File: config.mk
export PLATFORM = asap7
export DESIGN_NAME = calc_ctrl
export DESIGN_NICKNAME = d
export VERILOG_FILES = /design/src/rtl/calc_pkg.sv /design/src/rtl/calc_ctrl.sv
export SDC_FILE = /design/constraint.sdc
export NUM_CORES = 1
export LEC_CHECK = 0
export ABC_AREA = 1
export BUFFER_PORTS_ARGS = -buffer_cell BUFx2_ASAP7_75t_R
export CAP_MARGIN = 5
export CORE_UTILIZATION = 42
export CORNER = BC
export CTS_BUF_LIST = BUFx4_ASAP7_75t_R
export DETAILED_ROUTE_END_ITERATION = 10
export PLACE_DENSITY = 0.58
export SLEW_MARGIN = 10
export SYNTH_ARGS = -nofsm -noshare
export SYNTH_HDL_FRONTEND = slang
export SYNTH_SLANG_ARGS = --single-unit
File: constraint.sdc
# times in ps, capacitances in fF
create_clock -name clk_i -period 675 [get_ports clk_i]
set_input_delay 67.5 -clock clk_i [delete_from_list [all_inputs] [get_ports clk_i]]
set_output_delay 67.5 -clock clk_i [all_outputs]
set_load 2 [all_outputs]
File: src/rtl/calc_pkg.sv
// calc_pkg: shared number, operator and button encodings for the calculator
package calc_pkg;
  localparam int NumDigits = 8;
  typedef struct packed {
    logic sign;
    logic error;
    logic [NumDigits-1:0][3:0] significand;
    logic [2:0] exponent;
  } num_t;
  typedef enum logic [2:0] {OP_NONE, OP_ADD, OP_SUB, OP_MUL, OP_DIV} op_t;
  typedef enum logic [4:0] {
    B_0 = 5'd0, B_1 = 5'd1, B_2 = 5'd2, B_3 = 5'd3, B_4 = 5'd4,
    B_5 = 5'd5, B_6 = 5'd6, B_7 = 5'd7, B_8 = 5'd8, B_9 = 5'd9,
    B_DOT = 5'd10, B_ADD = 5'd11, B_SUB = 5'd12, B_MUL = 5'd13, B_DIV = 5'd14,
    B_EQ = 5'd15, B_CLEAR = 5'd16, B_MEM_ADD = 5'd17, B_MEM_SUB = 5'd18,
    B_MEM_RECALL = 5'd19, B_MEM_CLEAR = 5'd20, B_PERCENT = 5'd21, B_SQRT = 5'd22,
    B_NONE = 5'd23, B_UNKNOWN = 5'd31
  } active_button_t;
endpackage

File: src/rtl/calc_ctrl.sv
// calc_ctrl: calculator key-entry FSM driving a shared ALU via valid/ready requests
module calc_ctrl
  import calc_pkg::*;
(
  input  logic           clk_i,
  input  logic           rst_ni,
  input  logic           button_valid_i,
  input  active_button_t button_i,
  output logic           alu_req_valid_o,
  input  logic           alu_req_ready_i,
  output op_t            alu_op_o,
  output num_t           alu_a_o,
  output num_t           alu_b_o,
  input  logic           alu_rsp_valid_i,
  input  num_t           alu_rsp_i,
  output num_t           display_o,
  output logic           mem_nonzero_o,
  output logic           busy_o
);
  typedef enum logic [2:0] {ENTRY_A, OP_WAIT, ENTRY_B, REQ, RSP, DRAIN, RESULT, ERROR} state_t;
  typedef enum logic [1:0] {K_FINAL, K_CHAIN, K_MEM} kind_t;
  state_t state_q, state_d, ret_q, ret_d, entry_state;
  kind_t kind_q, kind_d;
  num_t entry_q, entry_d, a_q, a_d, b_q, b_d, disp_q, disp_d, mem_q, mem_d, ra_q, ra_d, rb_q, rb_d;
  num_t base_e, key_e;
  op_t op_q, op_d, pend_q, pend_d, rop_q, rop_d, btn_op;
  logic [3:0] cnt_q, cnt_d, base_cnt, key_cnt;
  logic dot_q, dot_d, base_dot, key_dot;
  logic is_digit, is_dot, is_op, is_eq, is_clr, is_mem_op, is_mr, is_mc, fresh;
  assign is_digit = button_i <= B_9;
  assign is_dot = button_i == B_DOT;
  assign is_op = button_i inside {B_ADD, B_SUB, B_MUL, B_DIV};
  assign is_eq = button_i == B_EQ;
  assign is_clr = button_i == B_CLEAR;
  assign is_mem_op = button_i inside {B_MEM_ADD, B_MEM_SUB};
  assign is_mr = button_i == B_MEM_RECALL;
  assign is_mc = button_i == B_MEM_CLEAR;
  assign btn_op = button_i == B_ADD ? OP_ADD : button_i == B_SUB ? OP_SUB :
                  button_i == B_MUL ? OP_MUL : OP_DIV;
  assign fresh = state_q inside {OP_WAIT, RESULT};
  assign entry_state = state_q inside {OP_WAIT, ENTRY_B} ? ENTRY_B : ENTRY_A;
  assign alu_req_valid_o = state_q == REQ;
  assign alu_op_o = rop_q;
  assign alu_a_o = ra_q;
  assign alu_b_o = rb_q;
  assign display_o = state_q inside {ENTRY_A, ENTRY_B} ? entry_q : disp_q;
  assign mem_nonzero_o = |mem_q.significand;
  assign busy_o = state_q inside {REQ, RSP, DRAIN};
  always_comb begin
    base_e = fresh ? '0 : entry_q;
    base_cnt = fresh ? '0 : cnt_q;
    base_dot = fresh ? 1'b0 : dot_q;
    key_e = base_e;
    key_cnt = base_cnt;
    key_dot = base_dot;
    if (is_digit && base_cnt != 4'd8 && (base_cnt != 4'd0 || base_dot || button_i != B_0)) begin
      key_e.significand[3'd7 - base_cnt[2:0]] = button_i[3:0];
      key_cnt = base_cnt + 4'd1;
      if (!base_dot) key_e.exponent = base_cnt[2:0];
    end
    if (is_dot && !base_dot) begin
      key_dot = 1'b1;
      if (base_cnt == 4'd0) key_cnt = 4'd1;
    end
  end
  always_comb begin
    state_d = state_q;
    ret_d = ret_q;
    kind_d = kind_q;
    entry_d = entry_q;
    cnt_d = cnt_q;
    dot_d = dot_q;
    a_d = a_q;
    b_d = b_q;
    op_d = op_q;
    pend_d = pend_q;
    disp_d = disp_q;
    mem_d = mem_q;
    ra_d = ra_q;
    rb_d = rb_q;
    rop_d = rop_q;
    if (button_valid_i && is_clr) begin
      entry_d = '0;
      cnt_d = '0;
      dot_d = 1'b0;
      a_d = '0;
      b_d = '0;
      op_d = OP_NONE;
      disp_d = '0;
      state_d = state_q inside {RSP, DRAIN} ? DRAIN : ENTRY_A;
    end else begin
      case (state_q)
        ENTRY_A, ENTRY_B, OP_WAIT, RESULT: if (button_valid_i) begin
          if (is_digit || is_dot) begin
            entry_d = key_e;
            cnt_d = key_cnt;
            dot_d = key_dot;
            state_d = entry_state;
          end
          if (is_mr) begin
            entry_d = mem_q;
            cnt_d = 4'd8;
            dot_d = 1'b1;
            state_d = entry_state;
          end
          if (is_mc) mem_d = '0;
          if (is_mem_op && state_q != OP_WAIT) begin
            ra_d = mem_q;
            rb_d = display_o;
            rop_d = button_i == B_MEM_ADD ? OP_ADD : OP_SUB;
            kind_d = K_MEM;
            ret_d = state_q;
            state_d = REQ;
          end
          if (is_op && state_q == ENTRY_B) begin
            b_d = entry_q;
            ra_d = a_q;
            rb_d = entry_q;
            rop_d = op_q;
            pend_d = btn_op;
            disp_d = entry_q;
            kind_d = K_CHAIN;
            state_d = REQ;
          end
          if (is_op && state_q != ENTRY_B) begin
            a_d = state_q == ENTRY_A ? entry_q : state_q == RESULT ? disp_q : a_q;
            disp_d = state_q == ENTRY_A ? entry_q : disp_q;
            op_d = btn_op;
            state_d = OP_WAIT;
          end
          if (is_eq && state_q inside {ENTRY_B, OP_WAIT}) begin
            b_d = state_q == ENTRY_B ? entry_q : a_q;
            ra_d = a_q;
            rb_d = b_d;
            rop_d = op_q;
            disp_d = state_q == ENTRY_B ? entry_q : disp_q;
            kind_d = K_FINAL;
            state_d = REQ;
          end
        end
        REQ: if (alu_req_ready_i) state_d = RSP;
        RSP: if (alu_rsp_valid_i) begin
          if (alu_rsp_i.error) begin
            disp_d = alu_rsp_i;
            state_d = ERROR;
          end else if (kind_q == K_MEM) begin
            mem_d = alu_rsp_i;
            state_d = ret_q;
          end else begin
            disp_d = alu_rsp_i;
            a_d = kind_q == K_CHAIN ? alu_rsp_i : a_q;
            op_d = kind_q == K_CHAIN ? pend_q : op_q;
            state_d = kind_q == K_CHAIN ? OP_WAIT : RESULT;
          end
        end
        DRAIN: if (alu_rsp_valid_i) state_d = ENTRY_A;
        default: ;
      endcase
    end
  end
  always_ff @(posedge clk_i or negedge rst_ni) begin
    if (!rst_ni) begin
      state_q <= ENTRY_A;
      ret_q <= ENTRY_A;
      kind_q <= K_FINAL;
      entry_q <= '0;
      cnt_q <= '0;
      dot_q <= 1'b0;
      a_q <= '0;
      b_q <= '0;
      op_q <= OP_NONE;
      pend_q <= OP_NONE;
      disp_q <= '0;
      mem_q <= '0;
      ra_q <= '0;
      rb_q <= '0;
      rop_q <= OP_NONE;
    end else begin
      state_q <= state_d;
      ret_q <= ret_d;
      kind_q <= kind_d;
      entry_q <= entry_d;
      cnt_q <= cnt_d;
      dot_q <= dot_d;
      a_q <= a_d;
      b_q <= b_d;
      op_q <= op_d;
      pend_q <= pend_d;
      disp_q <= disp_d;
      mem_q <= mem_d;
      ra_q <= ra_d;
      rb_q <= rb_d;
      rop_q <= rop_d;
    end
  end
endmodule

==> impl_metrics.tcl, run 1 <==
set metrics [dict create \
    synthMostInstantiatedCell "AO21x1" \
    ys_seq_elements 242 \
    grt_pass1_vias 17800 \
    crit_fanout 43 \
    synthDominantCellAreaShare_pct 35.7 \
    avgSynthCellArea_um2 0.125 \
    power_density_nw_per_um2 11800 \
    io_pins 164 \
    ir_worst_vdd_mv 5.05 \
    place_congestion 0.589 \
    worstRegToRegCells 11 \
    final_max_slew_viol_count 0 \
    setup_viol 0 \
    syn2layout_area_growth_pct 9.57 \
    highest_layer "M5" \
    grt_overflow 0 \
    nFillCells 3276 \
    cts-root-buf "BUFx4" \
    dr_wl_m4_um 719 \
    synth_area_leaders "DFFASRHQNx1 (36%), AO21x1 (9.5%), OAI21x1 (7.3%)" \
    ctsHoldBuffers 0 \
    regToRegSetupSlack_ps 93 \
    synth_cell_types 35 \
    finalCritPeriodShare_pct 86.2 \
    p_leak_nw 146 \
    synth_common_cells "AO21x1 (280), INVx1 (265), DFFASRHQNx1 (242)" \
    reg2reg_to "alu_a_o[21]$_DFFE_PN0P_" \
    die-height_um 26.7 \
    wl_m2_um 2660 \
    final_antenna_net_count 0 \
    worstSetupPathType "flop to flop" \
    async_flop_share_pct 100 \
    grt_first_pass_wirelength_um 10500 \
    ys_warn_count 1 \
    design_area_um2 282 \
    fp.dieW_um 26.7 \
    max_freq_mhz 1720 \
    crit_slowest_cell "NAND2x2" \
    vias 20000 \
    seq_area_frac_synth_pct 35.7 \
    cts_resized 0 \
    grt_usage_pct 11.8 \
    cts.clk_slew.worst_paths_ps 14 \
    tritoncts "built" \
    timing.hold.ws_ps 13.4 \
    dpl_cell_area_um2 274 \
    start_util_pct 42.4 \
    cp_slowest_stage_delay_ps 78 \
    regToRegStartpoint "state_q[1]$_DFFE_PN0P_" \
    tightest_slew_ps 274 \
    wl_per_cell_um 2.73 \
    wl_m3_um 3400 \
    slew_headroom_pct 14.5 \
    dr.first_iter.drc_count 389 \
    fin_setup_tns_ps 0 \
    cpMostUsedCell "NAND2x2" \
    hpwl_um 4660 \
    syn_inst 2058 \
    synthesis.area_um2 257 \
    maxCapViolCount 0 \
    num_rows 91 \
    htreeDepth 2 \
    final_layout_size_suffix_gt1_share_pct 15.8 \
    n_antenna_cell 0 \
    core_region_area_um2 606 \
    cts.path.max_buffers 3 \
    worst_ep_arrival_time_ps 640 \
    vias_per_cell 7.77 \
    hold_class "input pin to asynchronous set/reset pin" \
    clock-sinks 242 \
    clk_latency_ps 75 \
    finClkSkew_ps 5.41 \
    post-cts-setup-buffer-count 0 \
    start_kind "flop" \
    finalCriticalPeriod_ps 582 \
    grt_max_degree 101 \
    ys.flop_type "DFFASRHQNx1" \
    cts_buffers 45 \
    synth_area_leader_cell "DFFASRHQNx1" \
    cp_data_required_time_ps 734 \
    first_pass_iters 7 \
    drc 0 \
    status "complete, no violations" \
    worstPathCellList "INVx2 > AND3x1 > NOR2x2 > NOR2x2 > INVx1 > NAND2x2 > NAND2x2 > NAND2x2 > BUFx6f > NOR2x1 > AOI21x1" \
    hold_violations 0 \
    cp-end-kind "flop" \
    die-area_um2 715 \
    routed_wl_um 7050 \
    rsz0062_at_grt "no" \
    final_nets 2415 \
    numPortBuffers 163 \
]
==> per-layer routing <==
layer / vias up / global-route usage, %
M6: 0 / 0
M1: 7183 / -
M2: 11300 / 28.2
M7: - / 0
M5: 0 / 2.86
M3: 1353 / 23.7
M4: 230 / 3.00
==> layout make-up <==
| cell class | instances | area [µm²] | share of cell area (%) |
|---|---|---|---|
| clock inverter | 9 | 0.525 | 0.186 |
| tap | 182 | 5.31 | 1.88 |
| inverter | 272 | 12.1 | 4.28 |
| sequential | 242 | 91.7 | 32.6 |
| clock buffer | 69 | 7.04 | 2.50 |
| multi-input combinational | 1374 | 140 | 49.6 |
| timing repair buffer | 191 | 14.7 | 5.21 |
| tie | 242 | 10.6 | 3.76 |
==> worst max path at each step <==
stage | endpoint | cells past startpoint | startpoint | slack (ps)
floorplan | alu_b_o[13]$_DFFE_PN0P_ | 11 | button_i[3] | 401
global placement | alu_a_o[21]$_DFFE_PN0P_ | 11 | state_q[1]$_DFFE_PN0P_ | 116
detailed placement | alu_a_o[21]$_DFFE_PN0P_ | 11 | state_q[1]$_DFFE_PN0P_ | 103
CTS | alu_a_o[21]$_DFFE_PN0P_ | 11 | state_q[1]$_DFFE_PN0P_ | 99
global route | alu_a_o[21]$_DFFE_PN0P_ | 11 | state_q[1]$_DFFE_PN0P_ | 73
finish | alu_a_o[21]$_DFFE_PN0P_ | 11 | state_q[1]$_DFFE_PN0P_ | 93
==> critical path, delay by kind of cell, from the launching register on <==
kind            cells  cell delay, ps
buf+inv             3             136
compound gates      1              11
simple gates        7             328
flops               1              46
==> flip-flops by register name (all words and copies together), names as in the netlist <==
signal / flops
ret_q: 3
alu_a_o: 37
alu_b_o: 37
alu_op_o: 3
cnt_q: 4
disp_q: 37
pend_q: 3
dot_q: 1
entry_q: 36
state_q: 3
mem_q: 36
kind_q: 2
op_q: 3
a_q: 37
==> report_power, final <==
part / switching (mW) / leakage (nW) / total, mW / internal, mW
combinational: 1.28 / 115 / 1.97 / 0.684
sequential: 0.150 / 25.8 / 0.890 / 0.740
clock: 0.215 / 5.54 / 0.459 / 0.244
total: 1.65 / 146 / 3.31 / 1.67
==> cells by family (layout without fill, tap and decap cells) <==
kind of cell | after synthesis | count (layout) | share of synthesized area (%)
simple gates | 693 | 693 | 26.5
compound gates | 680 | 680 | 27.8
buf+inv | 441 | 541 | 10.0
flops | 242 | 242 | 35.7
other cells | 1 | 242 | 0.0170
xor+xnor | 1 | 1 | 0.0624
==> placed cells by master (no fill, tap or decap) <==
master       Yosys  routed
AND2x2          46      45
AND2x4           0       1
AND3x1         119     119
AND3x2           1       1
AND4x1           1       1
AO21x1         280     280
AO22x1          39      39
AO32x1          34      34
AOI21x1        121     121
AOI22x1          2       2
BUFx2          133     162
BUFx3           26      23
BUFx4            0      69
BUFx5            1       1
BUFx6f           3       5
DFFASRHQNx1    242     242
INVx1          265     265
INVx2            3      12
INVx3            4       4
NAND2x1        192     192
NAND2x2          5       5
NAND3x1         85      85
NOR2x1         213     211
NOR2x2           6       8
NOR3x1           3       3
OA211x2          1       1
OA21x2          38      38
OAI21x1        161     161
OAI22x1          4       4
OR2x2            3       3
OR3x1            2       2
OR4x1           13      13
OR5x1            4       4
TIEHIx1          1     242
XNOR2x2          1       1
==> per-stage QoR <==
stage / setup slack [ps] / util (%) / power, mW / cells
after floorplan: 401 / - / 2.55 / 2299
after global placement: 116 / 45.2 / 2.85 / 2503
after detailed placement: 103 / 45.2 / 2.86 / 2503
after CTS: 99.4 / 46.4 / 3.31 / 2581
after global routing: 73.0 / 46.4 / 3.44 / 2581
final: 93.2 / 46.4 / 3.31 / 2581
No activity file was read; power rests on OpenSTA's default activity.
==> inputs of run 2 (changes only) <==
==> constraint.sdc (replaced) <==
# times in ps, capacitances in fF
create_clock -name clk_i -period 675 [get_ports clk_i]
set_input_delay 135 -clock clk_i [delete_from_list [all_inputs] [get_ports clk_i]]
set_output_delay 135 -clock clk_i [all_outputs]
set_load 2 [all_outputs]
==> impl_metrics.tcl, run 2 (same netlist as run 1, synthesis figures left out) <==
set metrics [dict create \
    start_kind "flop" \
    maxCapViolCount 0 \
    cts_buffers 45 \
    wl_per_cell_um 2.76 \
    cp-end-kind "output pin" \
    worst_ep_arrival_time_ps 383 \
    n_antenna_cell 0 \
    cts.path.max_buffers 3 \
    ctsHoldBuffers 0 \
    total_power_mw 3.35 \
    vias 20000 \
    grt_overflow 0 \
    worstSetupPathType "flop to output pin" \
    hold_violations 0 \
    finClkSkew_ps 4.37 \
    grt_pass1_vias 18100 \
    htreeDepth 2 \
    fin_setup_tns_ps 0 \
    dr_wl_m4_um 734 \
    power_density_nw_per_um2 11800 \
    rsz0062_at_grt "no" \
    first_pass_iters 5 \
    utilization_pct 46.6 \
    hold_class "flop to flop" \
    finalCriticalPeriod_ps 518 \
    place_congestion 0.579 \
    drc 0 \
    cts.clk_slew.worst_paths_ps 13 \
    clock-sinks 242 \
    tritoncts "built" \
    grt_max_degree 110 \
    vias_per_cell 7.73 \
    syn2layout_area_growth_pct 10.0 \
    die-area_um2 715 \
    tightest_slew_ps 269 \
    fp.dieW_um 26.7 \
    cts_resized 0 \
    final_nets 2425 \
    dr.first_iter.drc_count 450 \
    clk_latency_ps 75 \
    core_region_area_um2 606 \
    numPortBuffers 163 \
    crit_fanout 109 \
    status "complete, no violations" \
    max_freq_mhz 1930 \
    final_antenna_net_count 0 \
    setup_viol 0 \
    grt_first_pass_wirelength_um 10600 \
    p_leak_nw 148 \
    crit_slowest_cell "DFFASRHQNx1" \
    final_cells 2591 \
    hpwl_um 4740 \
    cp_data_required_time_ps 540 \
    ir_worst_vdd_mv 4.66 \
    io_pins 164 \
    routed_wl_um 7150 \
    slew_headroom_pct 16.0 \
    wl_m3_um 3490 \
    timing.hold.ws_ps 38.1 \
    num_rows 91 \
    layout_common_cells "AO21x1 (280), INVx1 (265), DFFASRHQNx1 (242), TIEHIx1 (242), NOR2x1 (211)" \
    post-cts-setup-buffer-count 0 \
    cp_slowest_stage_delay_ps 75 \
    place_inst 2513 \
    die-height_um 26.7 \
    final_max_slew_viol_count 0 \
    wl_m2_um 2690 \
    final_layout_size_suffix_gt1_share_pct 16.1 \
    finalCritPeriodShare_pct 76.8 \
    start_util_pct 42.4 \
    final_common_cell "AO21x1" \
    cts-root-buf "BUFx4" \
    crit_family "simple AND/OR/NAND/NOR gates" \
    worstPathCellList "AND2x4 > BUFx6f > NOR2x1 > AO21x1 > BUFx2" \
    grt_usage_pct 12.0 \
    worstPathBufferInverterCount 2 \
]
## run 2: power by group
group / switching [mW] / internal, mW / leakage [nW]
Combinational: 1.29 / 0.704 / 116
Sequential: 0.151 / 0.740 / 25.8
Clock: 0.214 / 0.244 / 5.54
## run 2: layout make-up
| cell class | count | area, µm² |
|---|---|---|
| Clock inverter | 9 | 0.525 |
| Inverter | 272 | 12.1 |
| Tap cell | 182 | 5.31 |
| Fill cell | 3300 | 324 |
| Tie cell | 242 | 10.6 |
| Multi-Input combinational cell | 1374 | 140 |
| Timing Repair Buffer | 201 | 15.9 |
| Sequential cell | 242 | 91.7 |
| Clock buffer | 69 | 7.04 |
## run 2: per-layer routing
metal	vias to the layer above	GRT usage (%)	share of wire, %
M1	7203	-	-
M2	11400	28.4	38
M3	1238	24.3	49
M4	216	3.36	10
M5	0	2.64	3.3
M6	0	0	0
M7	-	0	0
## run 2: path summary, 6_finish.rpt
check | depth (start not counted) | startpoint | to | slack [ps]
max | 5 | state_q[2]$_DFFE_PN0P_ | display_o[27] | 157
min | 1 | alu_b_o[33]$_DFFE_PN0P_ | alu_b_o[33]$_DFFE_PN0P_ | 38
max reg2reg | 11 | state_q[1]$_DFFE_PN0P_ | disp_q[22]$_DFFE_PN0P_ | 225
min reg2reg | 1 | alu_b_o[33]$_DFFE_PN0P_ | alu_b_o[33]$_DFFE_PN0P_ | 38
max in group asynchronous | 2 | rst_ni | disp_q[1]$_DFFE_PN0P_ | 446
min in group asynchronous | 1 | rst_ni | alu_a_o[31]$_DFFE_PN0P_ | 69
## run 2: stage by stage
step                instance area [µm²]  setup slack (ps)
floorplan                           268               334
global placement                    275               178
detailed placement                  275               170
CTS                                 283               180
global route                        283               154
finish                              283               157
==> inputs of run 3 (changes only) <==
--- a/config.mk
+++ b/config.mk
@@ -12,7 +12,7 @@
 export CORNER = BC
 export CTS_BUF_LIST = BUFx4_ASAP7_75t_R
 export DETAILED_ROUTE_END_ITERATION = 10
-export PLACE_DENSITY = 0.58
+export PLACE_DENSITY = 0.61
 export SLEW_MARGIN = 10
 export SYNTH_ARGS = -nofsm -noshare
 export SYNTH_HDL_FRONTEND = slang
==> constraint.sdc (replaced) <==
# times in ps, capacitances in fF
create_clock -name clk_i -period 430 [get_ports clk_i]
set_input_delay 86 -clock clk_i [delete_from_list [all_inputs] [get_ports clk_i]]
set_output_delay 86 -clock clk_i [all_outputs]
set_load 2 [all_outputs]
==> impl_metrics.tcl, run 3 (same netlist as run 1, synthesis figures left out) <==
set metrics [dict create \
    status "complete, no violations" \
    tritoncts "built" \
    power_density_nw_per_um2 18400 \
    slew_headroom_pct 39.5 \
    core_region_area_um2 606 \
    max_freq_mhz 2550 \
    clk_latency_ps 74 \
    cp-end-kind "output pin" \
    fin_setup_tns_ps 0 \
    vias 20000 \
    hold_violations 0 \
    io_pins 164 \
    first_pass_iters 6 \
    place_inst 2535 \
    final_layout_size_suffix_gt1_share_pct 16.7 \
    numPortBuffers 163 \
    grt_first_pass_wirelength_um 10300 \
    setup_viol 0 \
    reg2reg_to "disp_q[16]$_DFFE_PN0P_" \
    final_common_cell "AO21x1" \
    p_leak_nw 150 \
    cts_resized 0 \
    layout_common_cells "AO21x1 (280), INVx1 (265), DFFASRHQNx1 (242), TIEHIx1 (242), NOR2x1 (211)" \
    ir_worst_vdd_mv 8.02 \
    wl_per_cell_um 2.67 \
    grt_usage_pct 11.6 \
    tightest_slew_ps 194 \
    final_cells 2606 \
    cts_buffers 44 \
    num_rows 91 \
    crit_fanout 54 \
    cp_slowest_stage_delay_ps 68 \
    vias_per_cell 7.67 \
    final_max_slew_viol_count 0 \
    place_congestion 0.599 \
    cp_data_required_time_ps 344 \
    routed_wl_um 6960 \
    start_kind "flop" \
    finClkSkew_ps 4.41 \
    dr.first_iter.drc_count 461 \
    start_util_pct 42.4 \
    grt_pass1_vias 17900 \
    maxCapViolCount 0 \
    post-cts-setup-buffer-count 0 \
    worstRegToRegCells 10 \
    rsz0062_at_grt "no" \
    worst_ep_arrival_time_ps 307 \
    clock-sinks 242 \
    ctsHoldBuffers 0 \
    regToRegSetupSlack_ps 72 \
    cts.path.max_buffers 3 \
    grt_max_degree 76 \
    fp.dieW_um 26.7 \
    worstPathCellList "AND2x4 > BUFx6f > NOR2x1 > AO21x1 > BUFx2" \
    hold_class "input pin to asynchronous set/reset pin" \
    die-area_um2 715 \
    syn2layout_area_growth_pct 10.9 \
    pre_cts_ws_ps 45.0 \
    regToRegStartpoint "state_q[0]$_DFFE_PN0P_" \
    worstSetupPathType "flop to output pin" \
    final_antenna_net_count 0 \
    htreeDepth 2 \
    cts.clk_slew.worst_paths_ps 13 \
    finalCritPeriodShare_pct 91.4 \
    total_power_mw 5.24 \
    finalCriticalPeriod_ps 393 \
    n_antenna_cell 0 \
    hpwl_um 4870 \
    drc 0 \
    crit_slowest_cell "DFFASRHQNx1" \
    setup_ws_ps 37.1 \
    die-height_um 26.7 \
    final_nets 2446 \
    cts-root-buf "BUFx4" \
    grt_overflow 0 \
]
## run 3: changes by cell type in the layout (fill, tap and decap cells not counted), sizes merged
cell  delta
BUF     +20
INV      -5
## run 3: where the power goes
| group | internal, mW | leakage, nW | switching, mW |
|---|---|---|---|
| clock network | 0.369 | 5.23 | 0.322 |
| logic | 1.14 | 119 | 2.02 |
| registers | 1.16 | 25.8 | 0.233 |
## run 3: area by class of cell
cell class,count,area (µm²)
repair buffers,223,18.5
well taps,182,5.31
multi-input cells,1374,140
clock buffers,67,6.84
tie cells,242,10.6
fillers,3303,321
clock inverters,4,0.233
flip-flops and latches,242,91.7
inverters,272,12.1
## run 3: routing by layer
layer / part of all wire, % / GRT usage, % / routed length (µm)
M2: 37 / 27.4 / 2570
M3: 49 / 24.0 / 3430
M4: 11 / 2.80 / 732
M5: 3.1 / 2.39 / 216
M6: 0 / 0 / 0
M7: 0 / 0 / 0
## run 3: worst max-delay path by stage
| stage | start | to | slack (ps) |
|---|---|---|---|
| finish | state_q[0]$_DFFE_PN0P_ | display_o[19] | 37 |
| global route | state_q[2]$_DFFE_PN0P_ | display_o[19] | 24 |
| CTS | state_q[0]$_DFFE_PN0P_ | display_o[25] | 38 |
| detailed placement | button_i[2] | a_q[16]$_DFFE_PN0P_ | 45 |
| global placement | button_i[2] | a_q[15]$_DFFE_PN0P_ | 48 |
| floorplan | button_i[3] | alu_b_o[13]$_DFFE_PN0P_ | 138 |
## run 3: stage by stage
| step | hold WS [ps] | utilization (%) | cell area (µm²) |
|---|---|---|---|
| 2_1_floorplan | 36.4 | - | 268 |
| 3_3_place_gp | 37.8 | 45.8 | 278 |
| 3_5_place_dp | 38.2 | 45.8 | 278 |
| 4_1_cts | 19.8 | 47.0 | 285 |
| 5_1_grt | 21.5 | 47.0 | 285 |
| 6_report | 24.2 | 47.0 | 285 |
## run 3: worst max-delay path, delay by kind of cell, from the launching register on
| kind | cells | cell delay, ps |
|---|---|---|
| buffers and inverters | 2 | 52 |
| and+or+nand+nor | 2 | 65 |
| DFF | 1 | 68 |
| AOI/OAI and AO/OA | 1 | 22 |
